==> src/rtl/if_prefetch.sv <==
// Instruction-fetch stage: generates the fetch PC, keeps at most one memory read in flight,
// and buffers returned instructions with their PC+4 in a small queue that feeds decode.
module if_prefetch #(
    parameter int              ADDR_W   = 32,
    parameter int              DATA_W   = 32,
    parameter int              DEPTH    = 4,
    parameter logic [ADDR_W-1:0] RESET_PC = '0,
    parameter int              JR_SHIFT = 2
) (
    input  logic              clk,
    input  logic              reset,
    input  logic              branch_sel,
    input  logic [ADDR_W-1:0] branch_target,
    input  logic              jump,
    input  logic [ADDR_W-1:0] jump_target,
    input  logic              jump_reg,
    input  logic [ADDR_W-1:0] jr_value,
    output logic              imem_req,
    output logic [ADDR_W-1:0] imem_addr,
    input  logic              imem_ready,
    input  logic              imem_rvalid,
    input  logic [DATA_W-1:0] imem_rdata,
    output logic              inst_valid,
    input  logic              inst_ready,
    output logic [DATA_W-1:0] instruction,
    output logic [ADDR_W-1:0] inst_pc4,
    output logic [ADDR_W-1:0] pc_probe
);

    localparam int PTR_W = $clog2(DEPTH);
    localparam int CNT_W = PTR_W + 1;

    typedef enum logic [1:0] {
        S_IDLE,
        S_WAIT,
        S_DISCARD
    } state_t;

    state_t            r_state;
    logic [ADDR_W-1:0] r_fetch_pc;
    logic [ADDR_W-1:0] r_req_pc;
    logic [CNT_W-1:0]  r_count;
    logic [PTR_W-1:0]  r_wr_ptr;
    logic [PTR_W-1:0]  r_rd_ptr;
    logic [DATA_W-1:0] r_q_data [DEPTH];
    logic [ADDR_W-1:0] r_q_pc4  [DEPTH];

    logic              w_redirect;
    logic [ADDR_W-1:0] w_target;
    logic              w_issue;
    logic              w_push;
    logic              w_pop;

    // Jump-register outranks jump, which outranks a taken branch.
    always_comb begin
        w_target = branch_target;
        if (jump_reg) begin
            w_target = jr_value << JR_SHIFT;
        end else if (jump) begin
            w_target = jump_target;
        end
    end

    assign w_redirect = branch_sel | jump | jump_reg;

    // A request reserves a queue slot up front, so a returning response always has room.
    assign imem_req  = reset && (r_state == S_IDLE) && (r_count < CNT_W'(DEPTH)) && !w_redirect;
    assign imem_addr = r_fetch_pc;
    assign pc_probe  = r_fetch_pc;
    assign w_issue   = imem_req && imem_ready;
    assign w_push    = (r_state == S_WAIT) && imem_rvalid && !w_redirect;

    assign inst_valid  = (r_count != '0);
    assign w_pop       = inst_valid && inst_ready;
    assign instruction = inst_valid ? r_q_data[r_rd_ptr] : '0;
    assign inst_pc4    = inst_valid ? r_q_pc4[r_rd_ptr]  : '0;

    always_ff @(posedge clk) begin
        if (!reset) begin
            r_state    <= S_IDLE;
            r_fetch_pc <= RESET_PC;
            r_req_pc   <= '0;
            r_count    <= '0;
            r_wr_ptr   <= '0;
            r_rd_ptr   <= '0;
            for (int i = 0; i < DEPTH; i++) begin
                r_q_data[i] <= '0;
                r_q_pc4[i]  <= '0;
            end
        end else begin
            // A redirect while a read is outstanding turns that read into one whose data is dropped.
            case (r_state)
                S_IDLE: begin
                    if (w_issue) r_state <= S_WAIT;
                end
                S_WAIT: begin
                    if (imem_rvalid) r_state <= S_IDLE;
                    else if (w_redirect) r_state <= S_DISCARD;
                end
                S_DISCARD: begin
                    if (imem_rvalid) r_state <= S_IDLE;
                end
                default: r_state <= S_IDLE;
            endcase

            if (w_issue) r_req_pc <= r_fetch_pc;

            if (w_redirect) begin
                r_fetch_pc <= w_target;
            end else if (w_issue) begin
                r_fetch_pc <= r_fetch_pc + ADDR_W'(4);
            end

            // A pop coinciding with a redirect still completes; everything behind it is flushed.
            if (w_redirect) begin
                r_count  <= '0;
                r_wr_ptr <= '0;
                r_rd_ptr <= '0;
            end else begin
                if (w_push) begin
                    r_q_data[r_wr_ptr] <= imem_rdata;
                    r_q_pc4[r_wr_ptr]  <= r_req_pc + ADDR_W'(4);
                    r_wr_ptr           <= r_wr_ptr + PTR_W'(1);
                end
                if (w_pop) r_rd_ptr <= r_rd_ptr + PTR_W'(1);
                case ({w_push, w_pop})
                    2'b10:   r_count <= r_count + CNT_W'(1);
                    2'b01:   r_count <= r_count - CNT_W'(1);
                    default: r_count <= r_count;
                endcase
            end
        end
    end

endmodule

==> config.mk <==
export PLATFORM = asap7
export DESIGN_NAME = if_prefetch
export DESIGN_NICKNAME = d
export VERILOG_FILES = /design/src/rtl/if_prefetch.sv
export SDC_FILE = /design/constraint.sdc
export NUM_CORES = 1
export LEC_CHECK = 0
export CAP_MARGIN = 0
export CORE_MARGIN = 1.2
export CORE_UTILIZATION = 39
export CORNER = TC
export CTS_CLUSTER_SIZE = 10
export DETAILED_ROUTE_END_ITERATION = 10
export DONT_BUFFER_PORTS = 1
export PLACE_DENSITY = 0.69
export SETUP_SLACK_MARGIN = 2.0
export SYNTH_ARGS = -nofsm -noshare
export SYNTH_HDL_FRONTEND = slang
export SYNTH_SLANG_ARGS = --single-unit
export TNS_END_PERCENT = 10
==> constraint.sdc <==
# times in ps, capacitances in fF
create_clock -name clk -period 350 [get_ports clk]
set_clock_uncertainty 10 [all_clocks]
set_input_delay 0 -clock clk [delete_from_list [all_inputs] [get_ports clk]]
set_output_delay 0 -clock clk [all_outputs]
set_load 1 [all_outputs]
==> results.json, run 1 <==
{
  "outcome": "finished with violations",
  "violations": "slew limit, setup timing",
  "hp-start": "inst_ready",
  "num_vias": 21020,
  "worstSetupPathType": "register to output port",
  "synth_area_per_cell_um2": 0.1223,
  "drive_above_1_share": 0.4206,
  "vias_per_cell": 7.689,
  "drv_cap": 0,
  "switching_share": 0.2258,
  "ys_ff_latch": 331,
  "antenna_cells": 0,
  "wire_per_inst_um": 2.503,
  "grt_max_degree": 211,
  "switchingPower_uw": 586.0,
  "combPwrFrac": 0.091,
  "syn_nets": 2212,
  "wl_m4_um": 954,
  "ant_nets": 0,
  "place_hpwl_um": 3970,
  "dr.pass1.iters": 4,
  "gr-total-overflow": 0,
  "critPathRequiredTime_ps": 340,
  "internal_power_mw": 2.009,
  "synth_cells": 2076,
  "num-nets-final": 2629,
  "cts_tree": "built",
  "setup_viol": 1,
  "pwr-share-seq": 0.447,
  "powerDensity_mw_per_mm2": 8499,
  "port_buffers": 0,
  "slew_headroom": -0.04160,
  "synth_top_area_frac": 0.3800,
  "ys_seq_area_frac": 0.3800,
  "multiInputGateArea_um2": 129.2,
  "wl_m3_um": 3360,
  "die_w_um": 27.92,
  "holdWs_ps": 4.235,
  "cts_root_buf": "BUFx8",
  "coreArea_um2": 638.6,
  "drc": 0,
  "crit_slowest_cell": "DFFHQNx3",
  "period_minus_slack_ps": 352.1,
  "reg2reg_depth": 8,
  "grt_pass1_vias": 18810,
  "path_cells": "BUFx6f -> BUFx24 -> NAND2x2 -> OA211x2 -> OA21x2",
  "rows": 93,
  "r2r_end": "imem_addr[23]",
  "synth_warnings": 1,
  "grt_pass1_wl_um": 10030,
  "fmax_mhz": 2840,
  "fin_setup_tns_ps": -2.126,
  "worstMarginPinSlew_ps": 333.3,
  "setup_slack_ps": -2.126,
  "totalWireLength_um": 6844,
  "seq_area_um2": 96.56,
  "final.period_utilization": 1.006,
  "grt_use_total": 0.09951,
  "syn_area_um2": 254.0,
  "path_max_fanout": 38,
  "holdCritPathClass": "input pin to register",
  "io_pins": 266,
  "htreeDepth": 2,
  "fin_cells": 2734,
  "critPathCaptureType": "output port",
  "synth_top_cell_by_area": "DFFHQNx1",
  "start_kind": "register",
  "reg2reg_setup_slack_ps": 4,
  "nFillCells": 2846,
  "irDropWorstVdd_uv": 3704,
  "place_ws_ps": 12.28,
  "cts_buffer_depth": 3,
  "dpl.cell_count": 2170,
  "crit-reg2reg-launch": "imem_addr[4]",
  "synthArstFlopShare": 0,
  "p_clk_frac": 0.462,
  "dieArea_um2": 779.5,
  "synth_flop_cell": "DFFHQNx1",
  "synthDistinctLibCells": 40,
  "yosys-top-cells-area": "DFFHQNx1 (38%), OA211x2 (8.8%), NAND2x1 (6.6%)",
  "rsz0062_at_grt": "yes",
  "start_util": 0.3977,
  "arrival_ps": 342,
  "m2Wirelength_um": 2340,
  "min_to": "r_count[2]",
  "drv_slew": 37,
  "numCtsBuffers": 39,
  "critPathMaxStageDelay_ps": 72,
  "drt_first_iter_violations": 593,
  "place_congestion": 0.5555,
  "clk_latency_ps": 93,
  "p_leak_nw": 312.3,
  "fp.dieH_um": 27.92,
  "cts_sinks": 331,
  "finalHoldViolCount": 0,
  "area_growth_pct": 20.25,
  "clkTransAtPathRegs_ps": 11,
  "holdPathStages": 5,
  "final_util": 0.4782
}
==> layout make-up <==
type                            count  share of cell area
Tap cell                          233             0.02225
Timing Repair Buffer              584              0.1532
Inverter                          306             0.04397
Clock buffer                       47             0.04063
Multi-Input combinational cell   1231              0.4229
Clock inverter                      2           0.0008593
Sequential cell                   331              0.3162
==> registers in the layout (all words and copies together) (netlist names), named ones only <==
register   flops
r_q_data     128
r_q_pc4      128
imem_addr     32
r_req_pc      32
r_count        3
r_rd_ptr       2
r_state        2
r_wr_ptr       2
==> kinds of logic (layout without fill, tap and decap cells) <==
kind of cell              count (synthesis)  in the layout  share of synthesized area
buffers and inverters                   514            939                     0.1163
and+or+nand+nor                         563            563                     0.1990
DFF                                     331            331                     0.3800
AOI/OAI and AO/OA                       643            643                     0.2889
xor gates and xnor gates                 25             25                    0.01584
==> how the worst max path moves through the flow <==
stage / to / slack (ps) / depth (start not counted)
final: instruction[0] / -2 / 5
after detailed placement: r_q_pc4[3][31] / 12 / 5
after CTS: imem_addr[23] / 6 / 8
after floorplan: r_q_pc4[3][14] / 7 / 7
after global placement: r_q_pc4[3][28] / 12 / 6
after global routing: instruction[0] / -6 / 5
==> critical path: cells and delay by family (launching register included) <==
| family | cells | cell delay, ps |
|---|---|---|
| AO/OA/AOI/OAI | 2 | 55 |
| buffers and inverters | 2 | 52 |
| flip-flops | 1 | 72 |
| AND/OR/NAND/NOR | 1 | 31 |
==> power groups by stage <==
| stage | clock (mW) | combinational (mW) | sequential [mW] |
|---|---|---|---|
| final | 1.20 | 0.235 | 1.16 |
| after global routing | 1.24 | 0.245 | 1.16 |
| after floorplan | 0 | 0.116 | 1.19 |
| after detailed placement | 0 | 0.110 | 1.19 |
| after global placement | 0 | 0.109 | 1.19 |
| after CTS | 1.20 | 0.216 | 1.16 |
==> cells in the mapped netlist (15+ instances only) <==
| cell | n |
|---|---|
| AND2x2 | 36 |
| AND3x1 | 157 |
| AO21x1 | 165 |
| AO22x1 | 47 |
| AO32x1 | 18 |
| BUFx2 | 184 |
| DFFHQNx1 | 331 |
| INVx1 | 306 |
| NAND2x1 | 192 |
| NOR2x1 | 16 |
| OA211x2 | 191 |
| OA21x2 | 100 |
| OAI21x1 | 61 |
| OR2x2 | 19 |
| OR3x1 | 90 |
| OR4x1 | 23 |
| XOR2x2 | 15 |
==> per-stage QoR <==
stage / total power [mW] / area, µm²
CTS: 2.580 / 297.4
detailed placement: 1.297 / 252.0
floorplan: 1.303 / 254.0
finish: 2.596 / 305.4
global route: 2.647 / 305.4
global placement: 1.296 / 252.0
==> metal layers <==
metal	global-route usage	up-vias	share of wire
M3	0.2071	1602	0.49
M1	-	7914	-
M7	0	-	0
M2	0.2163	11300	0.34
M4	0.03907	211	0.14
M5	0.02117	0	0.028
M6	0	0	0
==> cells in the final DEF (no fill, tap or decap), types with 4 or more instances in the layout <==
cell type	synthesis	routed
OAI22x1	8	8
NOR3x1	4	4
AO221x1	12	12
OAI21x1	61	61
NAND2x1	192	172
XOR2x2	15	15
BUFx3	11	56
BUFx6f	9	12
AO22x1	47	47
OR2x2	19	19
BUFx8	0	8
AND2x2	36	36
DFFHQNx1	331	329
XNOR2x2	9	9
AOI221x1	11	11
OA211x2	191	191
AOI211x1	4	4
AND3x1	157	157
AO31x2	14	14
AOI21x1	4	4
BUFx16f	0	38
NAND2x2	0	20
OA21x2	100	100
AND4x1	9	9
AO32x1	18	18
BUFx2	184	510
INVx1	306	303
OR3x1	90	90
AO21x1	165	165
NOR2x1	16	15
OR4x1	23	22
AND5x1	4	4
OR5x1	10	10
==> timing repair <==
action | 4_1_cts | 5_1_grt
hold buffers | 447 | 57
gates cloned | 0 | 6
pin swaps | 11 | 41
endpoints found under the setup margin | 45 | 73
endpoints found under the hold margin | 315 | 22
setup buffers | 0 | 5
No activity file was read; power rests on OpenSTA's default activity.
==> run 2: changes to the inputs <==
--- a/config.mk
+++ b/config.mk
@@ -13,6 +13,7 @@
 export DETAILED_ROUTE_END_ITERATION = 10
 export DONT_BUFFER_PORTS = 1
 export PLACE_DENSITY = 0.69
+export RECOVER_POWER = 100
 export SETUP_SLACK_MARGIN = 2.0
 export SYNTH_ARGS = -nofsm -noshare
 export SYNTH_HDL_FRONTEND = slang
==> results.json, run 2 (synthesized netlist as in run 1, its figures left out) <==
{
  "slew_headroom": -0.02545,
  "final_cell_mix": "BUFx2 (537), DFFHQNx1 (329), INVx1 (303)",
  "start_util": 0.3977,
  "final_util": 0.4772,
  "cts_sinks": 331,
  "cts_buffer_depth": 3,
  "reg2reg_setup_slack_ps": 4,
  "htreeDepth": 2,
  "irDropWorstVdd_uv": 3688,
  "num-nets-final": 2629,
  "num_vias": 21060,
  "totalWireLength_um": 6847,
  "holdPathStages": 6,
  "finalHoldViolCount": 0,
  "setup_viol": 0,
  "grt_use_total": 0.09951,
  "reg_top3": "r_q_data x128, r_q_pc4 x128",
  "worstMarginPinSlew_ps": 328.1,
  "place_congestion": 0.5555,
  "area_growth_pct": 19.99,
  "cts_tree": "built",
  "drive_above_1_share": 0.4202,
  "grt_pass1_vias": 18810,
  "wire_per_inst_um": 2.504,
  "rows": 93,
  "worstSetupPathType": "register to output port",
  "dieArea_um2": 779.5,
  "die_w_um": 27.92,
  "fmax_mhz": 2865,
  "dpl.cell_count": 2170,
  "fp.dieH_um": 27.92,
  "drt_first_iter_violations": 591,
  "grt_pass1_wl_um": 10030,
  "rsz0062_at_grt": "yes",
  "fin_cells": 2734,
  "setup_slack_ps": 0.9373,
  "clkTransAtPathRegs_ps": 12,
  "port_buffers": 0,
  "fin_setup_tns_ps": 0,
  "dr.pass1.iters": 5,
  "p_leak_nw": 309.9,
  "coreArea_um2": 638.6,
  "period_minus_slack_ps": 349.1,
  "numCtsBuffers": 39,
  "reg2reg_depth": 6,
  "critPathCaptureType": "output port",
  "design_area_um2": 304.8,
  "ant_nets": 0,
  "io_pins": 266,
  "drc": 0,
  "finalPower_mw": 2.594,
  "holdCritPathClass": "input pin to register",
  "vias_per_cell": 7.703,
  "path_max_fanout": 38,
  "violations": "slew limit",
  "clk_latency_ps": 93,
  "place_ws_ps": 12.28,
  "layout_commonest_cell": "BUFx2",
  "hp-start": "jump_target[30]",
  "final.period_utilization": 0.9973,
  "arrival_ps": 339,
  "holdWs_ps": 4.118,
  "drv_slew": 24,
  "cts_root_buf": "BUFx8",
  "outcome": "finished with violations",
  "place_hpwl_um": 3970,
  "min_to": "imem_addr[30]",
  "r2r_end": "r_q_data[2][15]",
  "place_area_um2": 252.0,
  "gr-total-overflow": 0,
  "powerDensity_mw_per_mm2": 8511,
  "grt_max_degree": 211,
  "antenna_cells": 0,
  "drv_cap": 0,
  "start_kind": "register",
  "crit-reg2reg-launch": "r_state[0]",
  "critPathRequiredTime_ps": 340
}
## run 2: cell types whose count changed in the layout (fill, tap and decap cells not counted)
cell    change
BUFx10      -1
BUFx2      +27
BUFx3      -25
BUFx4f      +1
BUFx6f      -2
NOR2x1      +1
NOR2x2      -1
## run 2: layout make-up
class                   instances  area (µm²)
clock inverters                 2      0.2624
multi-input cells            1231       129.1
flip-flops and latches        331       96.56
repair buffers                584       46.19
inverters                     306       13.43
clock buffers                  47       12.41
fillers                      2864       333.9
well taps                     233       6.794
## run 2: layer usage
layer,part of all wire,track usage,wire length (µm),vias to the layer above
M1,-,-,-,7913
M2,0.34,0.2163,2346,11300
M3,0.49,0.2071,3358,1626
M4,0.14,0.03907,945,218
M5,0.029,0.02117,197,0
M6,0,0,0,0
M7,0,0,0,-
## run 2: worst max path at each step
stage / slack [ps] / to
finish: 0.9 / instruction[0]
global route: -6 / instruction[0]
CTS: 6 / imem_addr[23]
detailed placement: 12 / r_q_pc4[3][31]
global placement: 12 / r_q_pc4[3][28]
floorplan: 7 / r_q_pc4[3][14]
## run 2: where the power goes
group,internal [mW],leakage (nW),total (mW),switching (mW)
Combinational,0.124,218,0.234,0.110
Sequential,1.15,72.8,1.16,0.0133
Clock,0.737,19.6,1.20,0.462
Total,2.01,310,2.59,0.585
## run 2: what timing repair did
action,4_1_cts,5_1_grt
gates cloned,0,6
hold buffers,447,57
endpoints found under the hold margin,315,22
endpoints found under the setup margin,45,73
setup buffers,0,5
pin swaps,11,41
## run 2: worst max-delay path: stages (launching register included)
cell      delay (ps)
DFFHQNx3          72
BUFx6f            25
BUFx24            26
NAND2x2           30
OA211x2           31
OA21x2            24
==> run 3: changes to the inputs <==
--- a/config.mk
+++ b/config.mk
@@ -5,6 +5,7 @@
 export SDC_FILE = /design/constraint.sdc
 export NUM_CORES = 1
 export LEC_CHECK = 0
+export ABC_AREA = 1
 export CAP_MARGIN = 0
 export CORE_MARGIN = 1.2
 export CORE_UTILIZATION = 39
==> results.json, run 3 <==
{
  "synthArstFlopShare": 0,
  "synth_flop_cell": "DFFHQNx1",
  "num_vias": 19720,
  "setup_viol": 27,
  "rows": 92,
  "outcome": "finished with violations",
  "slew_headroom": 0.3393,
  "holdCritPathClass": "input pin to register",
  "yosys-top-cells-area": "DFFHQNx1 (39%), OAI22x1 (12%), AO21x1 (11%)",
  "setup_slack_ps": -17.11,
  "place_congestion": 0.5729,
  "violations": "setup timing",
  "dr.pass1.iters": 5,
  "drive_above_1_share": 0.3465,
  "vias_per_cell": 7.790,
  "reg_top3": "r_q_data x128, r_q_pc4 x128",
  "fp.dieH_um": 27.64,
  "synth_warnings": 1,
  "fin_cells": 2531,
  "cts_tree": "built",
  "drv_cap": 0,
  "num-nets-final": 2419,
  "dieArea_um2": 764.1,
  "final_cell_mix": "BUFx2 (498), DFFHQNx1 (329), AO21x1 (320)",
  "htreeDepth": 2,
  "holdPathStages": 9,
  "synth_commonest_cells": "DFFHQNx1 (331), AO21x1 (321), OAI22x1 (199)",
  "synth_top_cell_by_area": "DFFHQNx1",
  "wire_per_inst_um": 2.648,
  "synth_area_per_cell_um2": 0.1328,
  "critPathRequiredTime_ps": 419,
  "fmax_mhz": 2724,
  "place_ws_ps": 13.60,
  "gr-total-overflow": 0,
  "p_leak_nw": 276.0,
  "arrival_ps": 436,
  "drv_slew": 0,
  "start_kind": "register",
  "numCtsBuffers": 39,
  "ant_nets": 0,
  "r2r_end": "r_q_data[2][7]",
  "totalWireLength_um": 6702,
  "powerDensity_mw_per_mm2": 9005,
  "reg2reg_depth": 9,
  "rsz0062_at_grt": "yes",
  "grt_pass1_vias": 17970,
  "ys_seq_area_frac": 0.3884,
  "critPathCaptureType": "register",
  "period_minus_slack_ps": 367.1,
  "finalHoldViolCount": 0,
  "io_pins": 266,
  "irDropWorstVdd_uv": 4639,
  "worstMarginPinSlew_ps": 211.4,
  "synth_most_common_cell": "DFFHQNx1",
  "dpl.cell_count": 1973,
  "ys_ff_latch": 331,
  "drt_first_iter_violations": 268,
  "clkTransAtPathRegs_ps": 12,
  "multiInputGateArea_um2": 134.1,
  "seq_area_um2": 96.56,
  "port_buffers": 0,
  "final.period_utilization": 1.049,
  "worstSetupPathType": "register to register",
  "clk_latency_ps": 96,
  "layout_commonest_cell": "BUFx2",
  "antenna_cells": 0,
  "area_growth_pct": 21.05,
  "grt_pass1_wl_um": 9739,
  "hp-start": "jump_target[7]",
  "nFillCells": 2638,
  "crit-reg2reg-launch": "r_state[1]",
  "start_util": 0.3976,
  "synth_cells": 1872,
  "grt_max_degree": 129,
  "syn_nets": 2008,
  "syn_area_um2": 248.5,
  "grt_use_total": 0.09840,
  "coreArea_um2": 625.1,
  "fin_setup_tns_ps": -270.9,
  "min_to": "imem_addr[7]",
  "place_hpwl_um": 4038,
  "reg2reg_setup_slack_ps": -17,
  "cts_buffer_depth": 3,
  "synthDistinctLibCells": 31,
  "cts_sinks": 331,
  "cts_root_buf": "BUFx8",
  "die_w_um": 27.64,
  "synth_top_area_frac": 0.3884,
  "path_max_fanout": 41,
  "drc": 0
}
-- run 3: changes by cell type after synthesis, sizes merged, moves of 140 or more --
cell,previous run,this run
OAI22,8,199
AND3,157,17
AO21,165,321
INV,306,106
AOI21,4,155
OA211,191,1
-- run 3: critical path: stages, from the launching register on --
cell	delay, ps
DFFHQNx1	55
INVx1	19
NOR2x1	19
NAND2x1	21
NOR2x2	27
NAND2x2	33
NOR2x2	27
NAND2x2	25
BUFx12f	25
OAI22x1	33
-- run 3: how the worst max path moves through the flow --
stage                           from              end  slack, ps  cells after the start
final                     r_state[1]   r_q_data[2][7]        -17                      9
after global routing      r_state[1]   r_q_data[2][7]        -27                      9
after CTS                   register      inst_pc4[5]          2                      4
after detailed placement  r_state[1]  r_q_data[1][22]         14                      9
after global placement    r_state[1]  r_q_data[1][22]         19                      9
after floorplan           r_state[1]   r_q_data[0][0]         45                      9
-- run 3: per-stage QoR --
step | hold slack [ps] | cell area, µm² | power, mW | utilization
floorplan | -3.365 | 248.5 | 1.356 | -
global placement | -2.166 | 247.6 | 1.361 | 0.3961
detailed placement | -1.684 | 247.6 | 1.363 | 0.3961
CTS | -48.14 | 291.9 | 2.688 | 0.4670
global route | 1.710 | 300.9 | 2.766 | 0.4813
finish | 1.087 | 300.9 | 2.709 | 0.4813
-- run 3: power by group --
part           switching [mW]  internal [mW]
combinational           0.145          0.136
clock                   0.491          0.766
sequential             0.0228           1.15
total                   0.659           2.05
-- run 3: kinds of logic (layout without fill, tap and decap cells) --
| group | after synthesis | count (layout) | synth area share |
|---|---|---|---|
| AO/OA/AOI/OAI | 849 | 849 | 0.3828 |
| AND/OR/NAND/NOR | 389 | 389 | 0.1432 |
| flip-flops | 331 | 331 | 0.3884 |
| buffers and inverters | 283 | 711 | 0.07269 |
| XOR/XNOR | 20 | 20 | 0.01291 |
-- run 3: cell type report --
type	instances	area share
Multi-Input combinational cell	1258	0.4457
Timing Repair Buffer	547	0.1478
Clock inverter	4	0.004458
Tap cell	231	0.02239
Sequential cell	331	0.3210
Inverter	106	0.01594
Clock buffer	54	0.04279
-- run 3: repair_timing --
item	in CTS	in global routing
setup buffers	0	9
pin swaps	0	1
cloned	0	6
hold endpoints to repair	312	25
endpoints found under the setup margin	54	179
hold buffers	411	73
-- run 3: per-layer routing --
layer | up-vias | track usage | wire, µm
M4 | 221 | 0.03957 | 832
M3 | 1435 | 0.2055 | 3370
M2 | 10780 | 0.2129 | 2300
M1 | 7282 | - | -
M5 | 2 | 0.01964 | 198
M6 | 0 | 0 | 0
M7 | - | 0 | 0
